--- src/rtl/sodor_mon_pkg.sv ---
// Shared types and helpers for the two-copy divergence monitor.
package sodor_mon_pkg;

   localparam int unsigned MAX_CH       = 16;
   localparam int unsigned MAX_CH_W     = 128;
   localparam int unsigned CH_IDX_MAX_W = 4;

   typedef enum logic [1:0] {
      RST  = 2'd0,
      WARM = 2'd1,
      CHK  = 2'd2,
      DONE = 2'd3
   } mon_state_e;

   // Valid disagreement always counts; data only when both valid and masked in.
   function automatic logic chan_mismatch(input logic                va,
                                          input logic                vb,
                                          input logic [MAX_CH_W-1:0] da,
                                          input logic [MAX_CH_W-1:0] db,
                                          input logic                m);
      return (va ^ vb) | (va & vb & m & (da != db));
   endfunction

   function automatic logic [CH_IDX_MAX_W-1:0] lowest_set(input logic [MAX_CH-1:0] v);
      logic [CH_IDX_MAX_W-1:0] idx;
      idx = '0;
      for (int i = int'(MAX_CH) - 1; i >= 0; i--) begin
         if (v[i]) idx = CH_IDX_MAX_W'(i);
      end
      return idx;
   endfunction

endpackage

--- src/rtl/sodor_mon_ch_cmp.sv ---
// One observation-channel comparator; mismatch is forced low outside the check window.
module sodor_mon_ch_cmp
   import sodor_mon_pkg::*;
#(
   parameter int unsigned CH_W = 32
) (
   input  logic            valid_a,
   input  logic            valid_b,
   input  logic [CH_W-1:0] data_a,
   input  logic [CH_W-1:0] data_b,
   input  logic            mask,
   input  logic            in_window,
   output logic            mismatch_c
);

   assign mismatch_c = in_window &
                       chan_mismatch(valid_a, valid_b,
                                     MAX_CH_W'(data_a), MAX_CH_W'(data_b), mask);

endmodule

--- src/rtl/sodor_diverge_monitor.sv ---
// Self-composition monitor: sequences core reset and records divergence of copy A vs copy B.
// Optional macro SODOR_DIVERGE_ASSERT_EN adds formal assert/assume hooks.
module sodor_diverge_monitor
   import sodor_mon_pkg::*;
#(
   parameter  int unsigned NUM_CH       = 4,
   parameter  int unsigned CH_W         = 32,
   parameter  int unsigned RESET_CYCLES = 2,
   parameter  int unsigned CHECK_START  = 8,
   parameter  int unsigned CHECK_END    = 18,
   parameter  int unsigned CNT_W        = 5,
   localparam int unsigned CH_IDX_W     = (NUM_CH > 1) ? $clog2(NUM_CH) : 1
) (
   input  logic                   clk,
   input  logic                   reset_n,
   output logic                   core_reset,
   input  logic [NUM_CH-1:0]      obs_valid_a,
   input  logic [NUM_CH-1:0]      obs_valid_b,
   input  logic [NUM_CH*CH_W-1:0] obs_data_a,
   input  logic [NUM_CH*CH_W-1:0] obs_data_b,
   input  logic [NUM_CH-1:0]      data_cmp_mask,
   output logic [CNT_W-1:0]       cycle,
   output logic                   in_window,
   output logic                   diverge,
   output logic                   diverge_sticky,
   output logic [CNT_W-1:0]       first_cycle,
   output logic [CH_IDX_W-1:0]    first_ch,
   output logic                   done
);

   localparam logic [CNT_W-1:0] CYC_MAX   = '1;
   localparam logic [CNT_W-1:0] RST_LAST  = CNT_W'(RESET_CYCLES - 1);
   localparam logic [CNT_W-1:0] WARM_LAST = CNT_W'(CHECK_START - 1);
   localparam logic [CNT_W-1:0] CHK_LAST  = CNT_W'(CHECK_END);

   mon_state_e        state, state_nxt;
   logic [NUM_CH-1:0] mm_c;
   logic              any_mm_c;

   // Saturating cycle counter
   always_ff @(posedge clk or negedge reset_n) begin
      if (!reset_n)              cycle <= '0;
      else if (cycle != CYC_MAX) cycle <= cycle + CNT_W'(1);
   end

   // State register; core_reset/done are registered decodes of the next state
   always_ff @(posedge clk or negedge reset_n) begin
      if (!reset_n) begin
         state      <= RST;
         core_reset <= 1'b1;
         done       <= 1'b0;
      end else begin
         state      <= state_nxt;
         core_reset <= (state_nxt == RST);
         done       <= (state_nxt == DONE);
      end
   end

   always_comb begin
      state_nxt = state;
      case (state)
         RST:     if (cycle == RST_LAST)  state_nxt = WARM;
         WARM:    if (cycle == WARM_LAST) state_nxt = CHK;
         CHK:     if (cycle == CHK_LAST)  state_nxt = DONE;
         DONE:    state_nxt = DONE;
         default: state_nxt = RST;
      endcase
   end

   assign in_window = (state == CHK);

   for (genvar gi = 0; gi < int'(NUM_CH); gi++) begin : g_ch
      sodor_mon_ch_cmp #(.CH_W(CH_W)) u_cmp (
         .valid_a    (obs_valid_a[gi]),
         .valid_b    (obs_valid_b[gi]),
         .data_a     (obs_data_a[gi*CH_W +: CH_W]),
         .data_b     (obs_data_b[gi*CH_W +: CH_W]),
         .mask       (data_cmp_mask[gi]),
         .in_window  (in_window),
         .mismatch_c (mm_c[gi])
      );
   end

   assign any_mm_c = |mm_c;

   // Divergence capture: first_* frozen once sticky is set
   always_ff @(posedge clk or negedge reset_n) begin
      if (!reset_n) begin
         diverge        <= 1'b0;
         diverge_sticky <= 1'b0;
         first_cycle    <= '0;
         first_ch       <= '0;
      end else begin
         diverge <= any_mm_c;
         if (any_mm_c && !diverge_sticky) begin
            diverge_sticky <= 1'b1;
            first_cycle    <= cycle;
            first_ch       <= CH_IDX_W'(lowest_set(MAX_CH'(mm_c)));
         end
      end
   end

`ifdef SODOR_DIVERGE_ASSERT_EN
   always @(posedge clk) begin
      if (reset_n && state == DONE) assert (!diverge_sticky);
      if (reset_n && state == RST)  assume (obs_valid_a == obs_valid_b);
   end
`endif

endmodule

--- config.mk ---
export PLATFORM = asap7
export DESIGN_NAME = sodor_diverge_monitor
export DESIGN_NICKNAME = d
export VERILOG_FILES = /design/src/rtl/sodor_mon_pkg.sv /design/src/rtl/sodor_mon_ch_cmp.sv /design/src/rtl/sodor_diverge_monitor.sv
export SDC_FILE = /design/constraint.sdc
export NUM_CORES = 1
export LEC_CHECK = 0
export BUFFER_PORTS_ARGS = -buffer_cell BUFx2_ASAP7_75t_R
export CAP_MARGIN = 20
export CORE_MARGIN = 3
export CORE_UTILIZATION = 40
export CORNER = BC
export CTS_CLUSTER_DIAMETER = 30
export DETAILED_ROUTE_END_ITERATION = 7
export PLACE_DENSITY = 0.91
export SLEW_MARGIN = 40
export SYNTH_ARGS = -nofsm -noshare
export SYNTH_HDL_FRONTEND = slang
export SYNTH_HIERARCHICAL = 1
export SYNTH_MINIMUM_KEEP_SIZE = 0
export SYNTH_SLANG_ARGS = --single-unit
--- constraint.sdc ---
# times in ps, capacitances in fF
create_clock -name clk -period 290 [get_ports clk]
set_input_delay 58 -clock clk [delete_from_list [all_inputs] [get_ports clk]]
set_output_delay 58 -clock clk [all_outputs]
set_load 10 [all_outputs]
==> results of run 1 <==
[cells by family (layout without fill, tap and decap cells)]
family | after synthesis | in the layout | synth area share, %
other cells | 1 | 18 | 0.112
compound gates | 30 | 30 | 8.29
xor+xnor | 128 | 128 | 53.0
flops | 18 | 18 | 17.5
simple gates | 65 | 65 | 17.6
buf+inv | 24 | 312 | 3.44
[layer usage]
layer	up-vias	track usage [%]	share of wire (%)
M3	386	12.2	31
M4	148	12.4	28
M6	0	0	0
M7	-	0	0
M2	1818	9.53	18
M1	1488	-	-
M5	0	11.2	22
[how the worst max path moves through the flow]
stage	from	endpoint	slack, ps	cells after the start
2_1_floorplan	obs_data_b[35]	first_cycle[2]$_DFFE_PN0P_	20	9
3_3_place_gp	obs_data_b[3]	first_cycle[1]$_DFFE_PN0P_	6	10
3_5_place_dp	obs_data_a[20]	first_cycle[4]$_DFFE_PN0P_	3	10
4_1_cts	obs_data_a[20]	first_cycle[2]$_DFFE_PN0P_	38	10
5_1_grt	obs_data_b[14]	first_cycle[2]$_DFFE_PN0P_	33	10
6_report	obs_data_b[14]	first_cycle[2]$_DFFE_PN0P_	37	10
[state kept, by name (all words and copies together), names as in the netlist]
| register | flops |
|---|---|
| cycle | 5 |
| first_cycle | 5 |
| first_ch | 2 |
| state | 2 |
| core_reset | 1 |
| diverge | 1 |
| diverge_sticky | 1 |
| done | 1 |
[stage by stage]
| step | std cells | cell area [µm²] |
|---|---|---|
| after floorplan | 283 | 39.8 |
| after detailed placement | 637 | 62.4 |
| after global routing | 641 | 62.8 |
| final | 641 | 62.8 |
| after CTS | 641 | 62.8 |
| after global placement | 637 | 62.4 |
[synth_stat cells (2+ instances only)]
cell type	n
INVx1	17
DFFASRHQNx1	18
XOR2x2	116
AO21x1	9
XOR2x1	12
INVx2	3
OAI21x1	2
OR3x4	2
OR5x1	20
AOI21x1	2
AND5x1	2
AND2x2	2
OA21x2	13
NAND2x2	2
NAND2x1	6
OR2x2	5
OR4x1	19
AND3x2	4
[power groups by stage]
| stage | Combinational [mW] | Sequential (mW) | Clock (mW) |
|---|---|---|---|
| 6_report | 0.227 | 0.0708 | 0.0576 |
| 5_1_grt | 0.235 | 0.0709 | 0.0608 |
| 4_1_cts | 0.228 | 0.0708 | 0.0582 |
| 3_5_place_dp | 0.227 | 0.0731 | 0 |
| 3_3_place_gp | 0.223 | 0.0731 | 0 |
| 2_1_floorplan | 0.123 | 0.0730 | 0 |
[cell type report]
type	count	area (µm²)	area share (%)
timing repair buffer	288	21.0	33.5
tie	18	0.787	1.25
inverter	20	0.919	1.46
sequential	18	6.82	10.9
tap	70	2.04	3.25
multi-input combinational	223	30.8	49.1
clock buffer	4	0.394	0.627
==> out/summary.txt, run 1 <==
Final Cycle Share - 87.1%
I/O Pins - 287
Crit Path Class - primary input to flip-flop
first-pass GRT wire length - 2.57 mm
M4 WL post-DR - 530 µm
commonest non-fill, non-tap cell in the layout - BUFx2
commonest non-fill, non-tap cells in the layout - BUFx2 (289), XOR2x2 (116), OR5x1 (20), OR4x1 (19)
Synth Register Bits - 18
Cell Area, Synth - 39.0 µm²
GRT Total Usage - 8.72%
worst r2r src - state[1]$_DFF_PN0_
GRT overflow - 0
worst reg-to-reg path cell count - 7
Pins Over Slew Limit - 0
Setup Total Neg Slack - 0 ps
PostCTS Resize Cnt - 0
Setup Buffers After CTS - 0
area share of the largest cell type after synthesis - 47.7%
Hold Vio Cnt, Final - 0
fill count - 435
Slowest cell on crit path - OR4x1
dpl hpwl - 1.85 mm
hold slack - 29.8 ps
post-synthesis sequential area ratio - 17.5%
Initial Utilization - 42.0%
area grow syn2layout - 60.9%
DR WL/cell - 2.94 µm
CTS Hold Bufs - 0
fmax - 3960 MHz
Worst setup EP type - flip-flop
Crit path max-delay family - simple AND/OR/NAND/NOR gates
pre-CTS setup slack - 2.86 ps
CP max FO - 7
max_cap viols - 0
power share of the combinational group - 63.9%
Switching Share - 26.9%
initial drt markers - 69
Core Area - 92.9 µm²
Clock Tree Buf Depth - 2
critical path's largest stage delay - 34 ps
WL final - 1.88 mm
Final setup violation count - 0
area leader, netlist - XOR2x2
Port Buffers - 286
Buf+Inv Stages, Crit Path - 2
H-tree depth - 1
Primary FF master, synth - DFFASRHQNx1
DRC errors left - 0
Die H - 15.9 µm
post-synthesis cell count - 266
clock latency on the worst-skew pair - 33 ps
Post-synth ARST share - 100%
RD Place Congestion - 0.573
fin worst setup slack - 37.3 ps
Die W - 15.9 µm
M3 WL - 588 µm
antenna fix cells - 0
Final nets - 842
Worst-path clk slew - 23 ps
Final min period - 253 ps
vias per inst - 5.99
crit start category - primary input
Slew @ Worst Pin - 80.8 ps
worst vdd ir - 2200 µV
WP data arrival - 282 ps
CTS tree - built
Util after Layout - 67.6%
r2r setup slk - 76 ps
synth unique cells - 30
Ys Warns - 36
vias in the first global route - 4267
CTS Buf Count - 3
share of cells above drive strength 1 - 77.4%
leakage - 44.5 nW
Worst EP required - 319 ps
DR vias - 3840
worst min-delay path class - primary input to asynchronous set/reset pin
antenna viol nets, final - 0
RSZ-0062 raised after global routing - false
Mean Syn Cell Area - 0.147 µm²
M2 wire length - 347 µm
largest net degree at the start of global routing - 19
Pwr per Cell Area - 5660 mW/mm²
Slew HR - 74.7%
Tot Pwr - 0.355 mW
Final Skew - 3.11 ps
R2R Path End - first_cycle[2]$_DFFE_PN0P_
Area contributors post-synth - XOR2x2 (48%), DFFASRHQNx1 (17%), OR5x1 (6.0%)
Seq pwr share - 19.9%
Clock Sinks - 18
row cnt - 35
clock root buffer - BUFx2
Net Switching - 0.0955 mW
area of the die - 252 µm²
First-pass DRT Iterations - 4
status - finished, final reports clean
cell internal pwr - 0.260 mW
clock share of power - 16.2%
critical-path cell list - BUFx2, XOR2x2, OR4x1, OR5x1, OR5x1, AND3x2, OR4x1, BUFx3, AO21x1, OA21x2
No activity file was read; power rests on OpenSTA's default activity.
==> run 2: changes to the inputs <==
--- a/config.mk
+++ b/config.mk
@@ -13,6 +13,7 @@
 export CTS_CLUSTER_DIAMETER = 30
 export DETAILED_ROUTE_END_ITERATION = 7
 export PLACE_DENSITY = 0.91
+export REMOVE_ABC_BUFFERS = 1
 export SLEW_MARGIN = 40
 export SYNTH_ARGS = -nofsm -noshare
 export SYNTH_HDL_FRONTEND = slang
==> out/summary.txt, run 2 (same netlist as run 1, synthesis figures left out) <==
Pins Over Slew Limit - 0 (unchanged)
area grow syn2layout - 61.4% (was 60.9%)
max_cap viols - 0 (unchanged)
Hold Vio Cnt, Final - 0 (unchanged)
Port Buffers - 286 (unchanged)
CP max FO - 6 (was 7)
Worst EP required - 320 ps (was 319 ps)
row cnt - 35 (unchanged)
share of cells above drive strength 1 - 77.5% (was 77.4%)
CTS Hold Bufs - 0 (unchanged)
PostCTS Resize Cnt - 0 (unchanged)
placed standard-cell area - 62.6 µm² (was 62.4 µm²)
M4 WL post-DR - 486 µm (was 530 µm)
Initial Utilization - 42.0% (unchanged)
commonest non-fill, non-tap cells in the layout - BUFx2 (289), XOR2x2 (116), OR5x1 (20), OR4x1 (19) (unchanged)
commonest non-fill, non-tap cell in the layout - BUFx2 (unchanged)
M2 wire length - 354 µm (was 347 µm)
GRT Total Usage - 8.59% (was 8.72%)
RSZ-0062 raised after global routing - false (unchanged)
Final nets - 844 (was 842)
I/O Pins - 287 (unchanged)
clock latency on the worst-skew pair - 35 ps (was 33 ps)
area of the die - 252 µm² (unchanged)
crit start category - primary input (unchanged)
clock root buffer - BUFx2 (unchanged)
GRT overflow - 0 (unchanged)
Die W - 15.9 µm (unchanged)
antenna viol nets, final - 0 (unchanged)
DR vias - 3820 (was 3840)
WP data arrival - 287 ps (was 282 ps)
first-pass GRT wire length - 2.53 mm (was 2.57 mm)
status - finished, final reports clean (unchanged)
Final Cycle Share - 88.5% (was 87.1%)
critical path's largest stage delay - 42 ps (was 34 ps)
Pwr per Cell Area - 5670 mW/mm² (was 5660 mW/mm²)
Setup Buffers After CTS - 0 (unchanged)
Slew @ Worst Pin - 78.7 ps (was 80.8 ps)
fill count - 440 (was 435)
Clock Tree Buf Depth - 2 (unchanged)
leakage - 44.7 nW (was 44.5 nW)
fmax - 3900 MHz (was 3960 MHz)
Slew HR - 75.4% (was 74.7%)
Tot Pwr - 0.357 mW (was 0.355 mW)
Core Area - 92.9 µm² (unchanged)
worst vdd ir - 2750 µV (was 2200 µV)
DRC errors left - 0 (unchanged)
WL final - 1.84 mm (was 1.88 mm)
largest registers - cycle (5), first_cycle (5) (unchanged)
CTS tree - built (unchanged)
CTS Buf Count - 3 (unchanged)
First-pass DRT Iterations - 4 (unchanged)
Die H - 15.9 µm (unchanged)
hold slack - 26.4 ps (was 29.8 ps)
Final setup violation count - 0 (unchanged)
Buf+Inv Stages, Crit Path - 2 (unchanged)
vias per inst - 5.94 (was 5.99)
Final min period - 257 ps (was 253 ps)
Slowest cell on crit path - OR4x1 (unchanged)
Setup Total Neg Slack - 0 ps (unchanged)
r2r setup slk - 68 ps (was 76 ps)
initial drt markers - 41 (was 69)
DR WL/cell - 2.86 µm (was 2.94 µm)
antenna fix cells - 0 (unchanged)
Worst setup EP type - flip-flop (unchanged)
Clock Sinks - 18 (unchanged)
M3 WL - 555 µm (was 588 µm)
largest net degree at the start of global routing - 19 (unchanged)
Worst-path clk slew - 25 ps (was 23 ps)
Final Skew - 3.96 ps (was 3.11 ps)
dpl hpwl - 1.80 mm (was 1.85 mm)
critical-path cell list - BUFx2, XOR2x2, OR4x1, OR5x1, OR5x1, AND3x2, OR4x1, BUFx3, AO21x1, OA21x2 (unchanged)
RD Place Congestion - 0.599 (was 0.573)
Crit Path Class - primary input to flip-flop (unchanged)
final instance area - 63.0 µm² (was 62.8 µm²)
Inst Count DP - 639 (was 637)
H-tree depth - 1 (unchanged)
Crit path max-delay family - simple AND/OR/NAND/NOR gates (unchanged)
worst min-delay path class - primary input to asynchronous set/reset pin (unchanged)
worst reg-to-reg path cell count - 7 (unchanged)
R2R Path End - first_cycle[2]$_DFFE_PN0P_ (unchanged)
vias in the first global route - 4269 (was 4267)
fin cells - 643 (was 641)
worst r2r src - state[1]$_DFF_PN0_ (unchanged)
==> run 2: metrics by stage <==
step	worst slack, ps	util [%]
floorplan	14.1	-
global placement	0.392	67.4
detailed placement	-2.87	67.4
CTS	32.4	67.8
global route	28.0	67.8
finish	33.3	67.8
==> run 2: area by class of cell <==
type | count | area [µm²] | area share (%)
Tap cell | 70 | 2.04 | 3.24
Inverter | 20 | 0.919 | 1.46
Timing Repair Buffer | 290 | 21.2 | 33.7
Clock buffer | 4 | 0.394 | 0.625
Sequential cell | 18 | 6.82 | 10.8
Tie cell | 18 | 0.787 | 1.25
Multi-Input combinational cell | 223 | 30.8 | 48.9
==> run 2: power breakdown <==
part / leakage [nW] / internal [mW] / total (mW) / switching (mW)
clock network: 0.283 / 0.0295 / 0.0596 / 0.0301
logic: 42.3 / 0.160 / 0.227 / 0.0666
registers: 2.12 / 0.0701 / 0.0708 / 0.000652
==> run 2: how the worst max path moves through the flow <==
stage                   start                          to  slack (ps)  depth (start not counted)
2_1_floorplan  obs_data_b[35]  first_cycle[2]$_DFFE_PN0P_          14                          8
3_3_place_gp   obs_data_a[32]  first_cycle[3]$_DFFE_PN0P_         0.4                         10
3_5_place_dp    obs_data_a[0]  first_cycle[4]$_DFFE_PN0P_          -3                         10
4_1_cts         obs_data_a[0]  first_cycle[2]$_DFFE_PN0P_          32                         10
5_1_grt        obs_data_a[32]  first_cycle[2]$_DFFE_PN0P_          28                         10
6_report       obs_data_b[35]  first_cycle[2]$_DFFE_PN0P_          33                         10
==> run 2: per-layer routing <==
metal,up-vias,GRT usage (%),share of wire [%]
M1,1498,-,-
M2,1779,9.99,19
M3,380,11.6,30
M4,163,11.3,26
M5,0,11.9,24
M6,0,0,0
M7,-,0,0
==> run 3: changes to the inputs <==
--- a/config.mk
+++ b/config.mk
@@ -6,14 +6,12 @@
 export NUM_CORES = 1
 export LEC_CHECK = 0
 export BUFFER_PORTS_ARGS = -buffer_cell BUFx2_ASAP7_75t_R
-export CAP_MARGIN = 20
 export CORE_MARGIN = 3
-export CORE_UTILIZATION = 40
+export CORE_UTILIZATION = 43
 export CORNER = BC
 export CTS_CLUSTER_DIAMETER = 30
 export DETAILED_ROUTE_END_ITERATION = 7
-export PLACE_DENSITY = 0.91
-export REMOVE_ABC_BUFFERS = 1
+export PLACE_DENSITY = 0.95
 export SLEW_MARGIN = 40
 export SYNTH_ARGS = -nofsm -noshare
 export SYNTH_HDL_FRONTEND = slang
==> constraint.sdc (replaced) <==
# times in ps, capacitances in fF
create_clock -name clk -period 300 [get_ports clk]
set_input_delay 60 -clock clk [delete_from_list [all_inputs] [get_ports clk]]
set_output_delay 60 -clock clk [all_outputs]
set_load 10 [all_outputs]
==> out/summary.txt, run 3 (same netlist as run 1, synthesis figures left out) <==
placed standard-cell area - 62.4 µm² (was 62.6 µm²)
DR vias - 4006 (was 3820)
Final min period - 263 ps
GRT overflow - 0 (unchanged)
worst vdd ir - 1700 µV (was 2750 µV)
Final nets - 842 (was 844)
PostCTS Resize Cnt - 0 (unchanged)
Hold Vio Cnt, Final - 0 (unchanged)
Port Buffers - 286 (unchanged)
status - finished, final reports clean (unchanged)
clock latency on the worst-skew pair - 33 ps (was 35 ps)
Die H - 15.5 µm (was 15.9 µm)
WP data arrival - 292 ps (was 287 ps)
crit start category - primary input (unchanged)
Slew @ Worst Pin - 79.5 ps (was 78.7 ps)
final instance area - 62.6 µm² (was 63.0 µm²)
antenna viol nets, final - 0 (unchanged)
clock share of power - 12.1% (was 16.7%)
initial drt markers - 33 (was 41)
Slew HR - 75.2% (was 75.4%)
Core Area - 86.8 µm² (was 92.9 µm²)
Setup Total Neg Slack - 0 ps (unchanged)
dpl hpwl - 1.89 mm (was 1.80 mm)
share of cells above drive strength 1 - 77.4% (was 77.5%)
vias in the first global route - 4367 (was 4269)
area grow syn2layout - 60.3% (was 61.4%)
Final setup violation count - 0 (unchanged)
first-pass GRT wire length - 2.69 mm (was 2.53 mm)
Switching Share - 28.2% (was 27.3%)
Crit Path Class - primary input to flip-flop (unchanged)
leakage - 44.4 nW (was 44.7 nW)
CTS Buf Count - 3 (unchanged)
CTS tree - built (unchanged)
Final Skew - 2.27 ps (was 3.96 ps)
fmax - 3810 MHz
Worst-path clk slew - 21 ps (was 25 ps)
Pwr per Cell Area - 5260 mW/mm² (was 5670 mW/mm²)
RD Place Congestion - 0.567 (was 0.599)
area of the die - 241 µm² (was 252 µm²)
commonest non-fill, non-tap cells in the layout - BUFx2 (289), XOR2x2 (116), OR5x1 (20), OR4x1 (19) (unchanged)
hold slack - 31.1 ps (was 26.4 ps)
WL final - 1.95 mm (was 1.84 mm)
Die W - 15.5 µm (was 15.9 µm)
Clock Sinks - 18 (unchanged)
cell internal pwr - 0.236 mW (was 0.260 mW)
largest net degree at the start of global routing - 19 (unchanged)
DR WL/cell - 3.06 µm (was 2.86 µm)
Worst setup EP type - flip-flop (unchanged)
H-tree depth - 1 (unchanged)
Worst EP required - 329 ps (was 320 ps)
First-pass DRT Iterations - 4 (unchanged)
power share of the combinational group - 67.1% (was 63.5%)
DRC errors left - 0 (unchanged)
CTS Hold Bufs - 0 (unchanged)
Net Switching - 0.0927 mW (was 0.0973 mW)
Setup Buffers After CTS - 0 (unchanged)
Final Cycle Share - 87.5%
row cnt - 34 (was 35)
worst min-delay path class - primary input to asynchronous set/reset pin (unchanged)
I/O Pins - 287 (unchanged)
critical path's largest stage delay - 42 ps (about the same)
clock root buffer - BUFx2 (unchanged)
commonest non-fill, non-tap cell in the layout - BUFx2 (unchanged)
critical-path cell list - BUFx2, XOR2x1, OR4x1, OR5x1, OR5x1, AND3x2, OR4x1, BUFx3, AO21x1, OA21x2 (was BUFx2, XOR2x2, OR4x1, OR5x1, OR5x1, AND3x2, OR4x1, BUFx3, AO21x1, OA21x2)
CP max FO - 6 (unchanged)
largest registers - cycle (5), first_cycle (5) (unchanged)
max_cap viols - 0 (unchanged)
Crit path max-delay family - simple AND/OR/NAND/NOR gates (unchanged)
Initial Utilization - 45.0% (was 42.0%)
Pins Over Slew Limit - 0 (unchanged)
antenna fix cells - 0 (unchanged)
GRT Total Usage - 9.34% (was 8.59%)
Seq pwr share - 20.8% (was 19.8%)
vias per inst - 6.28 (was 5.94)
Buf+Inv Stages, Crit Path - 2 (unchanged)
Clock Tree Buf Depth - 2 (unchanged)
Slowest cell on crit path - OR4x1 (unchanged)
RSZ-0062 raised after global routing - false (unchanged)
[run 3: changes by cell type in the layout (fill, tap and decap cells not counted)]
| cell | previous run | this run |
|---|---|---|
| BUFx3 | 4 | 2 |
| BUFx8 | 1 | 0 |
[run 3: final cells by class]
cell class	instances	area, µm²
tie	18	0.787
fill	401	24.2
inverter	20	0.919
clock buffer	3	0.219
timing repair buffer	288	21.0
sequential	18	6.82
multi-input combinational	223	30.8
tap	68	1.98
[run 3: per-stage QoR]
step	setup slack, ps	std cells	power (mW)	util (%)
after global routing	33.0	638	0.340	72.1
after floorplan	28.1	283	0.190	-
final	37.4	638	0.329	72.1
after CTS	38.4	638	0.330	72.1
after detailed placement	3.94	635	0.291	71.9
after global placement	5.61	635	0.287	71.9
[run 3: routing by layer]
layer,vias to the layer above,routed length (µm),global-route usage [%]
M4,194,462,10.9
M7,-,0,0
M1,1490,-,-
M6,8,0,0
M3,417,645,13.7
M5,8,458,12.6
M2,1889,383,11.1
[run 3: worst paths after layout]
path                                         start  cells after the start                         end  slack, ps
max                                  obs_data_b[0]                     10  first_cycle[3]$_DFFE_PN0P_         37
min reg2reg                first_ch[0]$_DFFE_PN0P_                      1     first_ch[0]$_DFFE_PN0P_         39
min                                        reset_n                      1              done$_DFF_PN0_         31
max reg2reg                     state[1]$_DFF_PN0_                      7  first_cycle[3]$_DFFE_PN0P_         75
min in group clk           first_ch[0]$_DFFE_PN0P_                      1     first_ch[0]$_DFFE_PN0P_         39
max in group asynchronous                  reset_n                      1        core_reset$_DFF_PN1_        240
[run 3: worst reg2reg max path, stage by stage (launching register included)]
cell and delay (ps):
DFFASRHQNx1 60, INVx1 19, AND2x2 25, AND3x2 28, OR4x1 29, BUFx3 22
AO21x1 14, OA21x2 16
[run 3: power by group through the flow]
stage | clock network (mW) | logic [mW] | registers, mW
6_report | 0.0398 | 0.221 | 0.0685
5_1_grt | 0.0427 | 0.228 | 0.0685
4_1_cts | 0.0402 | 0.221 | 0.0685
3_5_place_dp | 0 | 0.221 | 0.0706
3_3_place_gp | 0 | 0.216 | 0.0706
2_1_floorplan | 0 | 0.119 | 0.0706
